==> config.mk <==
export PLATFORM = ihp-sg13g2
export DESIGN_NAME = food_spawn_controller
export DESIGN_NICKNAME = d
export VERILOG_FILES = /design/src/rtl/snake_pkg.sv /design/src/rtl/food_cell_align.sv /design/src/rtl/food_spawn_controller.sv
export SDC_FILE = /design/constraint.sdc
export NUM_CORES = 1
export LEC_CHECK = 0
export BUFFER_PORTS_ARGS = -buffer_cell sg13g2_buf_4
export CAP_MARGIN = 20
export CORE_MARGIN = 20
export CORE_UTILIZATION = 45
export DETAILED_ROUTE_END_ITERATION = 16
export GPL_ROUTABILITY_DRIVEN = 1
export PLACE_DENSITY = 0.75
export SETUP_SLACK_MARGIN = 0.4
export SLEW_MARGIN = 0
export SYNTH_ARGS = -nofsm -noshare
export SYNTH_HDL_FRONTEND = slang
export SYNTH_SLANG_ARGS = --single-unit
==> constraint.sdc <==
create_clock -name clock -period 3.8 [get_ports clock]
set_clock_uncertainty 0.2 [all_clocks]
set_input_delay 0.38 -clock clock [delete_from_list [all_inputs] [get_ports clock]]
set_output_delay 0.38 -clock clock [all_outputs]
set_load 0.01 [all_outputs]
==> src/rtl/snake_pkg.sv <==
// Shared snake-game constants: playfield geometry, coordinate widths and
// the food spawn FSM state encoding.
package snake_pkg;

  localparam int unsigned SCREEN_W = 240;
  localparam int unsigned SCREEN_H = 320;
  localparam int unsigned X_W      = 8;
  localparam int unsigned Y_W      = 9;

  typedef enum logic [1:0] {
    IDLE   = 2'd0,
    SAMPLE = 2'd1,
    QUERY  = 2'd2
  } spawn_state_t;

endpackage

==> src/rtl/food_cell_align.sv <==
// Snaps a pixel coordinate down to its cell origin and reports whether the
// cell lies inside the playfield.
module food_cell_align
  import snake_pkg::*;
#(
  parameter int unsigned CELL_LOG2 = 4
) (
  input  logic [X_W-1:0] raw_x,
  input  logic [Y_W-1:0] raw_y,
  output logic [X_W-1:0] cell_x,
  output logic [Y_W-1:0] cell_y,
  output logic           in_range
);

  // Clearing the low CELL_LOG2 bits is the grid snap; no division needed.
  localparam logic [X_W-1:0] X_MASK = {X_W{1'b1}} << CELL_LOG2;
  localparam logic [Y_W-1:0] Y_MASK = {Y_W{1'b1}} << CELL_LOG2;

  assign cell_x   = raw_x & X_MASK;
  assign cell_y   = raw_y & Y_MASK;
  assign in_range = (cell_x < X_W'(SCREEN_W)) && (cell_y < Y_W'(SCREEN_H));

endmodule

==> src/rtl/food_spawn_controller.sv <==
// Food placement sequencer: samples random cells, checks them against the
// snake body tracker, and owns the registered food position.
module food_spawn_controller
  import snake_pkg::*;
#(
  parameter int unsigned CELL_LOG2 = 4,
  parameter int unsigned MAX_TRIES = 16
) (
  input  logic           clock,
  input  logic           reset,
  input  logic           spawn_req,
  input  logic [X_W-1:0] rand_x,
  input  logic [Y_W-1:0] rand_y,
  output logic           occ_req,
  output logic [X_W-1:0] occ_x,
  output logic [Y_W-1:0] occ_y,
  input  logic           occ_ack,
  input  logic           occ_hit,
  output logic [X_W-1:0] food_x,
  output logic [Y_W-1:0] food_y,
  output logic           food_valid,
  output logic           spawn_done,
  output logic           spawn_fail,
  output logic           busy
);

  spawn_state_t   state;
  logic           pending;
  logic [7:0]     try_cnt;
  logic [X_W-1:0] cand_x;
  logic [Y_W-1:0] cand_y;
  logic           cand_ok;
  logic           last_try;

  food_cell_align #(
    .CELL_LOG2(CELL_LOG2)
  ) u_align (
    .raw_x   (rand_x),
    .raw_y   (rand_y),
    .cell_x  (cand_x),
    .cell_y  (cand_y),
    .in_range(cand_ok)
  );

  assign last_try = (try_cnt == 8'(MAX_TRIES - 1));

  always_ff @(posedge clock or posedge reset) begin
    if (reset) begin
      state      <= IDLE;
      pending    <= 1'b0;
      try_cnt    <= '0;
      occ_req    <= 1'b0;
      occ_x      <= '0;
      occ_y      <= '0;
      food_x     <= '0;
      food_y     <= '0;
      food_valid <= 1'b0;
      spawn_done <= 1'b0;
      spawn_fail <= 1'b0;
      busy       <= 1'b0;
    end else begin
      spawn_done <= 1'b0;
      spawn_fail <= 1'b0;
      case (state)
        IDLE: begin
          if (spawn_req || pending) begin
            food_valid <= 1'b0;
            pending    <= 1'b0;
            try_cnt    <= '0;
            busy       <= 1'b1;
            state      <= SAMPLE;
          end
        end
        SAMPLE: begin
          if (spawn_req) pending <= 1'b1;
          if (cand_ok) begin
            occ_x   <= cand_x;
            occ_y   <= cand_y;
            occ_req <= 1'b1;
            state   <= QUERY;
          end else if (last_try) begin
            // Off-field sample counts against the budget exactly like a hit.
            spawn_fail <= 1'b1;
            busy       <= 1'b0;
            state      <= IDLE;
          end else begin
            try_cnt <= try_cnt + 8'd1;
          end
        end
        QUERY: begin
          if (spawn_req) pending <= 1'b1;
          if (occ_ack) begin
            occ_req <= 1'b0;
            if (!occ_hit) begin
              food_x     <= occ_x;
              food_y     <= occ_y;
              food_valid <= 1'b1;
              spawn_done <= 1'b1;
              busy       <= 1'b0;
              state      <= IDLE;
            end else if (last_try) begin
              spawn_fail <= 1'b1;
              busy       <= 1'b0;
              state      <= IDLE;
            end else begin
              try_cnt <= try_cnt + 8'd1;
              state   <= SAMPLE;
            end
          end
        end
        default: begin
          occ_req <= 1'b0;
          busy    <= 1'b0;
          state   <= IDLE;
        end
      endcase
    end
  end

endmodule

==> metrics.md, run 1 <==
| Metric | Value |
|---|---|
| Slew at the pin closest to its max-slew limit | 0.4701 ns |
| Vias per inst | 5.676 |
| Clk buf depth | 2 |
| Max-cap viol count | 0 |
| Final Cell Area | 0.003612 sq mm |
| Cells after synthesis | around 150 |
| Final count of pins violating max slew | 0 |
| CTS tree | done |
| Number of global-route vias before repair | ~1200 |
| Final critical-path required period | 1.787 ns |
| Largest stage delay, worst path | 0.40 ns |
| # setup viols final | 0 |
| N_taps | 0 |
| Largest net degree at the start of global routing | 9 |
| Slowest cell on the critical path | a221oi_1 |
| Fin. Hold Viols | 0 |
| Io pins | roughly 60 |
| First-pass GRT wire length | 8409 um |
| CTS H-Tree Depth | 3 |
| Largest area contributor in the netlist | dfrbpq_1 |
| Mapped Area | 0.002939 sq mm |
| CP Capture Type | register |
| P&R area growth vs syn | 22.90% |
| Root Driver | buf_4 |
| Compound-gate portion of the synthesized area | roughly 7.5% |
| Routability cong. | 0.5542 |
| Outcome | complete, no violations |
| Cts repair resizes | 0 |
| Avg WL per Cell | 25.97 um |
| Area of the core | 0.006096 sq mm |
| Yosys reg bits | 34 |
| Die Ht | 120.8 um |
| Share of the synthesized area in the top cell type | roughly 57% |
| Starting Density | around half |
| FP Rows | 20 |
| Worst-path cell chain | and4_1, nand2_2, a221oi_1, buf_1, or4_2, a21oi_1 |
| Pre-CTS setup slack | around 1.9 ns |
| CP Class | register to register |
| DRT Pass-1 Iters | 4 |
| Post-Route WL | around 5400 um |
| Crit-path max FO | 8 |
| Distinct cell type count after synthesis | 28 |
| CP Launch Type | register |
| Worst setup margin | around 2.0 ns |
| Die area | 0.01460 sq mm |
| Antenna Cells | 0 |
| Power per cell area | 356.9 mW/mm^2 |
| Max-fanout violation count | 0 |
| Required time worst endpoint | 3.70 ns |
| Max IR drop VDD | 3.391 mV |
| Crit share post-route | 47.03% |
| Hpwl dp | between 4000 and 5000 um |
| Via Count | 1175 |
| Xor/xnor share of the synthesized area | 0% |
| Static leakage | around 180 nW |
| GRT Util Overall | approximately 5.4% |
| DIE WIDTH | 120.8 um |
| Clock transition at path regs | about 0.040 ns |
| Post-synth top flop | dfrbpq_1 |
| Post-route DRC | 0 |
| Hold Buf Count CTS | 0 |
| Clock Latency Late Sink | 0.22 ns |
| HP Class | register to register |
| IO Port Bufs | 36 |
| Area contributors post-synth | dfrbpq_1 (57%), mux2_1 (12%), buf_1 (4.9%), a21oi_1 (3.1%), o21ai_1 (3.1%) |
| Post-synthesis simple-gate area fraction | 15.31% |
| Final Power | 1.289 mW |
| Final nets | 225 |
| Dpl cell area | 0.003449 sq mm |
| RSZ-0062 raised after global routing | false |
| Slew margin rel. | 81.25% |
| Total grt overflow | 0 |
| Share of synthesized area spent on multiplexers | about an eighth |
| Synthesized area per cell | 19.21 sq um |
| Post-CTS setup buffers | 0 |
| Layout cell share with drive strength beyond 1 | 24.15% |
| Sequential share of the synthesized area | between 50% and 60% |
| Fill count | 321 |
| Min Hold Slack | 0.09648 ns |
| Ys Warns | 1 |
| Fmax | 559.6 MHz |
| Critical Path AT | 1.69 ns |
| Clk sinks | 34 |
| Starting DRT DRC Count | 60 |
| CTS Buf Count | 9 |
| Post-route antenna net violation count | 0 |
| Antenna violations before repair | 0 |
| Setup TNS | 0 ns |
| Largest family of logic cells by synthesized area | simple AND/OR/NAND/NOR gates |
[cell type report]
| type | instances | area [sq um] | area share (%) |
|---|---|---|---|
| clock buffers | 9 | 130.6 | 3.616 |
| repair buffers | 47 | 602.4 | 16.68 |
| clock inverters | 6 | 32.66 | 0.9041 |
| flip-flops and latches | 34 | 1666 | 46.11 |
| inverters | 6 | 32.66 | 0.9041 |
| tie cells | 16 | 116.1 | 3.214 |
| multi-input cells | 89 | 1032 | 28.58 |
[layer usage]
metal / GRT usage (%) / routed length, um / up-vias
Metal1: - / - / 630
Metal2: 13.72 / 2849 / 534
Metal3: 8.682 / 2491 / 11
Metal4: 0 / 35 / 0
Metal5: 0 / 0 / -
[cells in the mapped netlist, types with 2 or more instances]
master	instances
nand2_1	8
inv_1	6
buf_8	2
nand4_1	4
nand2b_1	3
o21ai_1	10
or3_1	3
nor2_1	7
nand3_1	5
nor2b_1	4
or4_2	2
a21oi_1	10
buf_1	20
mux2_1	20
dfrbpq_1	34
nor3_1	3
[cells by family (layout without fill, tap and decap cells)]
logic type,after synthesis,in the layout
simple gates,46,46
compound gates,23,23
flops,34,34
buf+inv,29,68
mux,20,20
other cells,1,16
[stage by stage]
stage          cells  util (%)
2_1_floorplan    168         -
3_3_place_gp     192     56.58
3_5_place_dp     192     56.58
4_1_cts          207     59.26
5_1_grt          207     59.26
6_report         207     59.26
[registers in the layout (all words and copies together) (netlist names), 2 cells and up]
register,cells
occ_x,4
food_x,4
occ_y,5
try_cnt,8
state,2
food_y,5
[path summary, 6_finish.rpt]
| path | start | to | slack, ns | cells after the start |
|---|---|---|---|---|
| max | try_cnt[0] | try_cnt[7] | 2.01 | 6 |
| min | pending | pending | 0.1 | 2 |
| max reg2reg | try_cnt[0] | try_cnt[7] | 2.01 | 6 |
| min reg2reg | pending | pending | 0.1 | 2 |
| max in group asynchronous | reset | occ_y[8] | 2.69 | 4 |
| min in group asynchronous | reset | occ_y[4] | 0.22 | 2 |
[critical path: cells and delay by family (launching register included)]
| kind | cells | cell delay, ns |
|---|---|---|
| and+or+nand+nor | 3 | 0.51 |
| AOI/OAI and AO/OA | 2 | 0.45 |
| buffers and inverters | 1 | 0.26 |
| DFF | 1 | 0.24 |
[placed cells by master, fill, tap and decap left out]
master and count:
or3_1 3, dfrbpq_1 34, nand2_2 1, mux2_1 20, nor2_1 7, a22oi_1 1, buf_1 11, nand2b_1 3
buf_4 45, and4_1 1, nor3_1 3, nor2_2 1, nor2b_1 4, or2_1 1, nor4_2 1, a21o_1 1
and2_1 1, o21ai_1 10, a221oi_1 1, tielo 16, or4_2 2, nand3_1 5, inv_1 12, nand4_1 4
nand2_1 8, a21oi_1 10, or4_1 1
[power breakdown]
part / switching, mW / internal [mW]
clock: 0.0852 / 0.0913
sequential: 0.0648 / 0.671
combinational: 0.165 / 0.212
total: 0.315 / 0.974
Note: power is estimated with default switching activity, not from simulation.
==> run 2, diff against run 1 <==
PLACE_DENSITY = 0.78   (was 0.75)
clock period = 1.5 ns   (was 3.8 ns; I/O delays follow)
==> metrics.md, run 2 (synthesis gave the netlist of run 1 again) <==
| Metric | Value |
|---|---|
| Fill count | 285 (-11%) |
| Starting DRT DRC Count | 68 (+13%) |
| Area of the core | 0.006096 sq mm (unchanged) |
| Root Driver | buf_4 |
| Post-Route WL | 6499 um (+21%) |
| DIE WIDTH | 120.8 um (unchanged) |
| R2r worst-path depth | 6 (unchanged) |
| Worst setup margin | 0.1564 ns (-1.856 ns) |
| RSZ-0062 raised after global routing | true |
| Max reg flops | 8 (unchanged) |
| CTS Buf Count | 9 (unchanged) |
| P&R area growth vs syn | 45.43% |
| Outcome | complete, no violations |
| Antenna violations before repair | 0 (unchanged) |
| Hpwl dp | 4643 um (+6.9%) |
| Power per cell area | 856.3 mW/mm^2 (+140%) |
| Via Count | 1347 (+15%) |
| Final nets | 274 (+22%) |
| Pre-CTS setup slack | 0.03871 ns (-1.821 ns) |
| Antenna Cells | 0 (unchanged) |
| Final count of pins violating max slew | 0 (unchanged) |
| GRT Util Overall | 6.227% (+0.78 points) |
| CTS H-Tree Depth | 3 (unchanged) |
| HP Class | input port to register |
| Dpl cell area | 0.003544 sq mm (+2.7%) |
| Die Ht | 120.8 um (unchanged) |
| IO Port Bufs | 36 (unchanged) |
| FP Rows | 20 (unchanged) |
| Largest regs | try_cnt (8), food_y (5), occ_y (5) |
| Required time worst endpoint | 1.40 ns (-2.30 ns) |
| Post-route antenna net violation count | 0 (unchanged) |
| CP Class | register to register |
| Clk buf depth | 2 (unchanged) |
| Avg WL per Cell | 25.29 um (-2.6%) |
| Post-route DRC | 0 (unchanged) |
| Slowest cell on the critical path | dfrbpq_2 |
| Die area | 0.01460 sq mm (unchanged) |
| CTS tree | done |
| First-pass GRT wire length | 9763 um (+16%) |
| Final Cell Area | 0.004275 sq mm (+18%) |
| Finished Core Util | 70.12% (+11 points) |
| Critical Path AT | 1.24 ns (-0.45 ns) |
| Reg with most FFs | try_cnt |
| Total grt overflow | 0 (unchanged) |
| DRT Pass-1 Iters | 4 (unchanged) |
| Worst-path cell chain | nor2b_1, o21ai_1, buf_2, nand4_1, or3_1, a21oi_1 |
| Max IR drop VDD | 3.448 mV (+1.7%) |
| Clk sinks | 34 (unchanged) |
| Commonest non-fill, non-tap cell in the layout | buf_4 |
| Crit share post-route | 89.58% (+43 points) |
| # setup viols final | 0 (unchanged) |
| Max-fanout violation count | 0 (unchanged) |
| Static leakage | 149.5 nW (-16%) |
| Worst hold path depth | 4 (+2) |
| Slew margin rel. | 91.81% (+11 points) |
| Clock Latency Late Sink | 0.22 ns (about the same) |
| Starting Density | 48.21% (unchanged) |
| Commonest cells after routing, fill and taps aside | buf_4 (46), buf_1 (31), dfrbpq_1 (26) |
| Routability cong. | 0.5828 (+5.2%) |
| Vias per inst | 5.241 (-7.7%) |
| CP Launch Type | register |
| Largest net degree at the start of global routing | 9 (unchanged) |
| Max-cap viol count | 0 (unchanged) |
| Largest stage delay, worst path | 0.22 ns (-0.18 ns) |
| Number of global-route vias before repair | 1418 (+14%) |
| Fmax | 744.3 MHz (+33%) |
| Crit-path max FO | 6 (-2) |
| Final critical-path required period | 1.344 ns (-0.4435 ns) |
| Io pins | 61 (unchanged) |
| Slew at the pin closest to its max-slew limit | 0.2054 ns (-0.2647 ns) |
| Setup TNS | 0 ns (unchanged) |
| Layout cell share with drive strength beyond 1 | 31.91% (+7.8 points) |
| Clock transition at path regs | 0.05 ns (about the same) |
| N_taps | 0 (unchanged) |
| Fin. Hold Viols | 0 (unchanged) |
| CP Capture Type | register |
## run 2: cell count changes in the layout (fill, tap and decap cells not counted), sizes merged
cell,change
buf,+37
dlygate4sd2,+1
dlygate4sd3,+12
## run 2: worst max-delay path, delay by kind of cell (launching register included)
kind / cells / cell delay (ns)
simple gates: 3 / 0.41
compound gates: 2 / 0.25
buf+inv: 1 / 0.15
flops: 1 / 0.22
## run 2: worst paths after layout
check | from | to | slack (ns)
worst max register to register | state[1] | try_cnt[3] | 0.16
min in group asynchronous | reset | occ_y[8] | 0.39
worst min-delay path | occ_ack | occ_req | 0.05
worst min register to register | occ_req | occ_req | 0.10
worst max-delay path | state[1] | try_cnt[3] | 0.16
max in group asynchronous | reset | try_cnt[6] | 0.44
## run 2: cell type report
class                   instances  area [sq um]  share of cell area (%)
multi-input cells              89          1061                   24.83
inverters                       6         34.47                  0.8065
repair buffers                 96          1212                   28.35
flip-flops and latches         34          1680                   39.30
clock buffers                  10         137.9                   3.226
tie cells                      16         116.1                   2.716
clock inverters                 6         32.66                  0.7640
## run 2: repair_timing
item                       4_1_cts  5_1_grt
pin swaps                       13        6
hold buffers                    13        0
cloned                           0        0
resized for setup               21       13
setup buffers                   14       10
hold endpoints to repair        15        0
setup endpoints to repair       28       46
## run 2: per-layer routing
layer | track usage (%) | vias to the layer above | wire length (um)
Metal5 | 0 | - | 0
Metal4 | 0.1323 | 0 | 95
Metal3 | 9.082 | 22 | 2809
Metal2 | 16.67 | 593 | 3594
Metal1 | - | 732 | -
## run 2: per-stage QoR
step,power [mW],hold WS [ns],cells
finish,3.661,0.04556,257
floorplan,2.394,0.06236,168
detailed placement,2.902,0.08228,204
global placement,2.861,0.07434,204
global route,3.845,0.06262,257
CTS,3.523,0.01850,247
## run 2: report_power, final
part | switching [mW] | internal (mW) | total [mW]
registers | 0.162 | 1.71 | 1.87
clock network | 0.221 | 0.239 | 0.460
logic | 0.521 | 0.807 | 1.33
total | 0.903 | 2.76 | 3.66
==> run 3, diff against run 2 <==
CORE_ASPECT_RATIO = 0.5   (was not set)
PLACE_DENSITY = 0.74   (was 0.78)
SLEW_MARGIN = 20   (was 0)
SYNTH_HIERARCHICAL = 1   (was not set)
==> metrics.md, run 3 <==
| Metric | Value |
|---|---|
| Outcome | complete, no violations |
| Clock Latency Late Sink | 0.23 ns (about the same) |
| Crit share post-route | 87.02% (-2.6 points) |
| Largest stage delay, worst path | 0.22 ns (about the same) |
| Total grt overflow | 0 (unchanged) |
| Post-route DRC | 0 (unchanged) |
| DRT Pass-1 Iters | 4 (unchanged) |
| Clk buf depth | 2 (unchanged) |
| IO Port Bufs | 52 (+44%) |
| Root Driver | buf_4 |
| Cells after synthesis | 194 (+27%) |
| Via Count | 1729 (+28%) |
| Post-synth top flop | dfrbpq_1 |
| Largest area contributor in the netlist | dfrbpq_1 |
| Min Hold Slack | 0.07027 ns (+0.02470 ns) |
| N_taps | 0 (unchanged) |
| Antenna violations before repair | 0 (unchanged) |
| Static leakage | 242.9 nW (+62%) |
| CTS Buf Count | 9 (unchanged) |
| Die area | 0.01899 sq mm (+30%) |
| Yosys reg bits | 50 (+47%) |
| Final nets | 314 (+15%) |
| Layout cell share with drive strength beyond 1 | 30.98% (-0.93 points) |
| HP Class | input port to asynchronous set/reset pin |
| Largest regs | food_y (9), occ_y (9) |
| RSZ-0062 raised after global routing | true |
| Max IR drop VDD | 18.58 mV (+440%) |
| Die Ht | 107.9 um (-11%) |
| First-pass GRT wire length | 12030 um (+23%) |
| Share of the synthesized area in the top cell type | 58.95% (+2.3 points) |
| Critical Path AT | 1.23 ns (about the same) |
| Post-Route WL | 7937 um (+22%) |
| Slew at the pin closest to its max-slew limit | 0.2328 ns (+0.02738 ns) |
| GRT Util Overall | 5.701% (-0.53 points) |
| Crit-path max FO | 5 (-1) |
| FF-to-FF Start | state[1] |
| Sequential share of the synthesized area | 58.95% (+2.3 points) |
| Clk sinks | 50 (+47%) |
| Largest delay share family, worst path | compound AO/OA/AOI/OAI gates |
| Area contributors post-synth | dfrbpq_1 (59%), mux2_1 (15%), o21ai_1 (3.9%), buf_1 (3.0%), nand3_1 (2.0%) |
| Power per cell area | 969.1 mW/mm^2 (+13%) |
| Largest net degree at the start of global routing | 9 (unchanged) |
| FP Rows | 17 (-15%) |
| Fill count | 413 (+45%) |
| Multi-input gate area in the final layout | 0.001435 sq mm (+35%) |
| Post-route antenna net violation count | 0 (unchanged) |
| Io pins | 61 (unchanged) |
| Distinct cell type count after synthesis | 31 (+11%) |
| Mapped Area | 0.004155 sq mm (+41%) |
| Worst-path cell chain | nand2b_1, o21ai_1, a21oi_2, buf_2, nor2_2, mux2_1 |
| CTS H-Tree Depth | 3 (unchanged) |
| Number of global-route vias before repair | 1777 (+25%) |
| Setup TNS | 0 ns (unchanged) |
| R2r worst-path depth | 6 (unchanged) |
| R2R setup slack | 0.19 ns (+0.04 ns) |
| Reg2reg end | try_cnt[0] |
| Synthesized area per cell | 21.42 sq um (+11%) |
| Required time worst endpoint | 1.42 ns (+0.02 ns) |
| Routability cong. | 0.4861 (-17%) |
| Fmax | 766.1 MHz (+2.9%) |
| Placed cells | 250 (+23%) |
| Vias per inst | 5.822 (+11%) |
| Antenna Cells | 0 (unchanged) |
| Starting DRT DRC Count | 74 (+8.8%) |
| CP Launch Type | register |
| Commonest non-fill, non-tap cell in the layout | buf_4 |
| Crit path buffers/inverters | 1 (unchanged) |
| Final critical-path required period | 1.305 ns (-0.03826 ns) |
| Slowest cell on the critical path | dfrbpq_2 |
| Max-fanout violation count | 0 (unchanged) |
| Fin. Hold Viols | 0 (unchanged) |
| Max-cap viol count | 0 (unchanged) |
| Commonest cells after routing, fill and taps aside | buf_4 (61), dfrbpq_1 (47), mux2_1 (35) |
| Starting Density | 47.77% (-0.45 points) |
| Slew margin rel. | 90.72% (-1.1 points) |
| Ys Warns | 4 (+3) |
| CTS tree | done |
| P&R area growth vs syn | 34.59% |
| Hpwl dp | 5654 um (+22%) |
| Avg WL per Cell | 26.72 um (+5.7%) |
| Final Instance Count excl. Fillers | 297 (+16%) |
| Clock transition at path regs | 0.05 ns (about the same) |
| # setup viols final | 0 (unchanged) |
| Most frequent cell after synthesis | dfrbpq_1 |
| DIE WIDTH | 175.9 um (+46%) |
| Seq. cell area | 0.002455 sq mm (+46%) |
| Post-synth top cells | dfrbpq_1 (50), mux2_1 (35), o21ai_1 (18), buf_1 (17), nand3_1 (9) |
| CP Class | register to register |
| Final count of pins violating max slew | 0 (unchanged) |
| CP Capture Type | register |
| Area of the core | 0.008698 sq mm (+43%) |
==> run 3: cell types whose count changed after synthesis, sizes merged, moves of 3 or more <==
cell / previous run / this run
dfrbpq: 34 / 50
mux2: 20 / 35
o21ai: 10 / 18
nand2: 9 / 4
a21o: 1 / 5
a21oi: 10 / 6
nand3: 5 / 9
nor2b: 4 / 0
and2: 1 / 4
nor2: 8 / 5
or4: 3 / 0
==> run 3: timing repair <==
action / in CTS / in global routing
setup endpoints to repair: 46 / 46
setup buffers: 14 / 4
hold buffers: 13 / 0
resized for setup: 23 / 8
hold endpoints to repair: 16 / 0
pin swaps: 9 / 9
==> run 3: through the flow <==
step                total power [mW]  setup slack [ns]  instance area, sq um  utilization, %
finish                         5.419            0.1946                  5592           64.29
global route                   5.699            0.1131                  5592           64.29
CTS                            5.313            0.2398                  5489           63.10
detailed placement             4.596           0.07697                  4890           56.22
global placement               4.540            0.1116                  4890           56.22
floorplan                      3.806            0.3250                  4278               -
==> run 3: report_power, final <==
group          switching (mW)  internal [mW]
Clock                   0.302          0.241
Combinational           0.775           1.23
Sequential              0.276           2.60
==> run 3: final cells by class <==
class | instances | share of cell area [%]
tie | 8 | 1.038
clock inverter | 6 | 0.5840
timing repair buffer | 104 | 25.70
sequential | 50 | 43.90
clock buffer | 10 | 2.466
multi-input combinational | 113 | 25.67
inverter | 6 | 0.6489
==> run 3: how the worst max path moves through the flow <==
stage,start,to,slack [ns],depth (start not counted)
2_1_floorplan,rand_x[6],try_cnt[5],0.33,6
3_3_place_gp,rand_y[6],occ_x[6],0.11,6
3_5_place_dp,rand_x[6],try_cnt[0],0.08,8
4_1_cts,state[1],try_cnt[3],0.24,5
5_1_grt,state[1],try_cnt[7],0.11,6
6_report,state[1],try_cnt[0],0.19,6
==> run 3: logic make-up after synthesis <==
group | synth area share (%)
compound gates | 7.641
flops | 58.95
other cells | 0.1747
simple gates | 10.79
xor+xnor | 0.6987
buf+inv | 6.463
mux | 15.28
==> run 3: tightest hold or removal path, cell delays in order <==
cell and delay, ns:
buf_4 0.06, inv_2 0.05, buf_1 0.13
==> run 3: routing by layer <==
| metal | part of all wire [%] | track usage (%) | vias up | wire, um |
|---|---|---|---|---|
| Metal1 | - | - | 905 | - |
| Metal2 | 62 | 16.79 | 787 | 4907 |
| Metal3 | 36 | 7.409 | 37 | 2835 |
| Metal4 | 2.4 | 0.1020 | 0 | 194 |
| Metal5 | 0 | 0 | - | 0 |
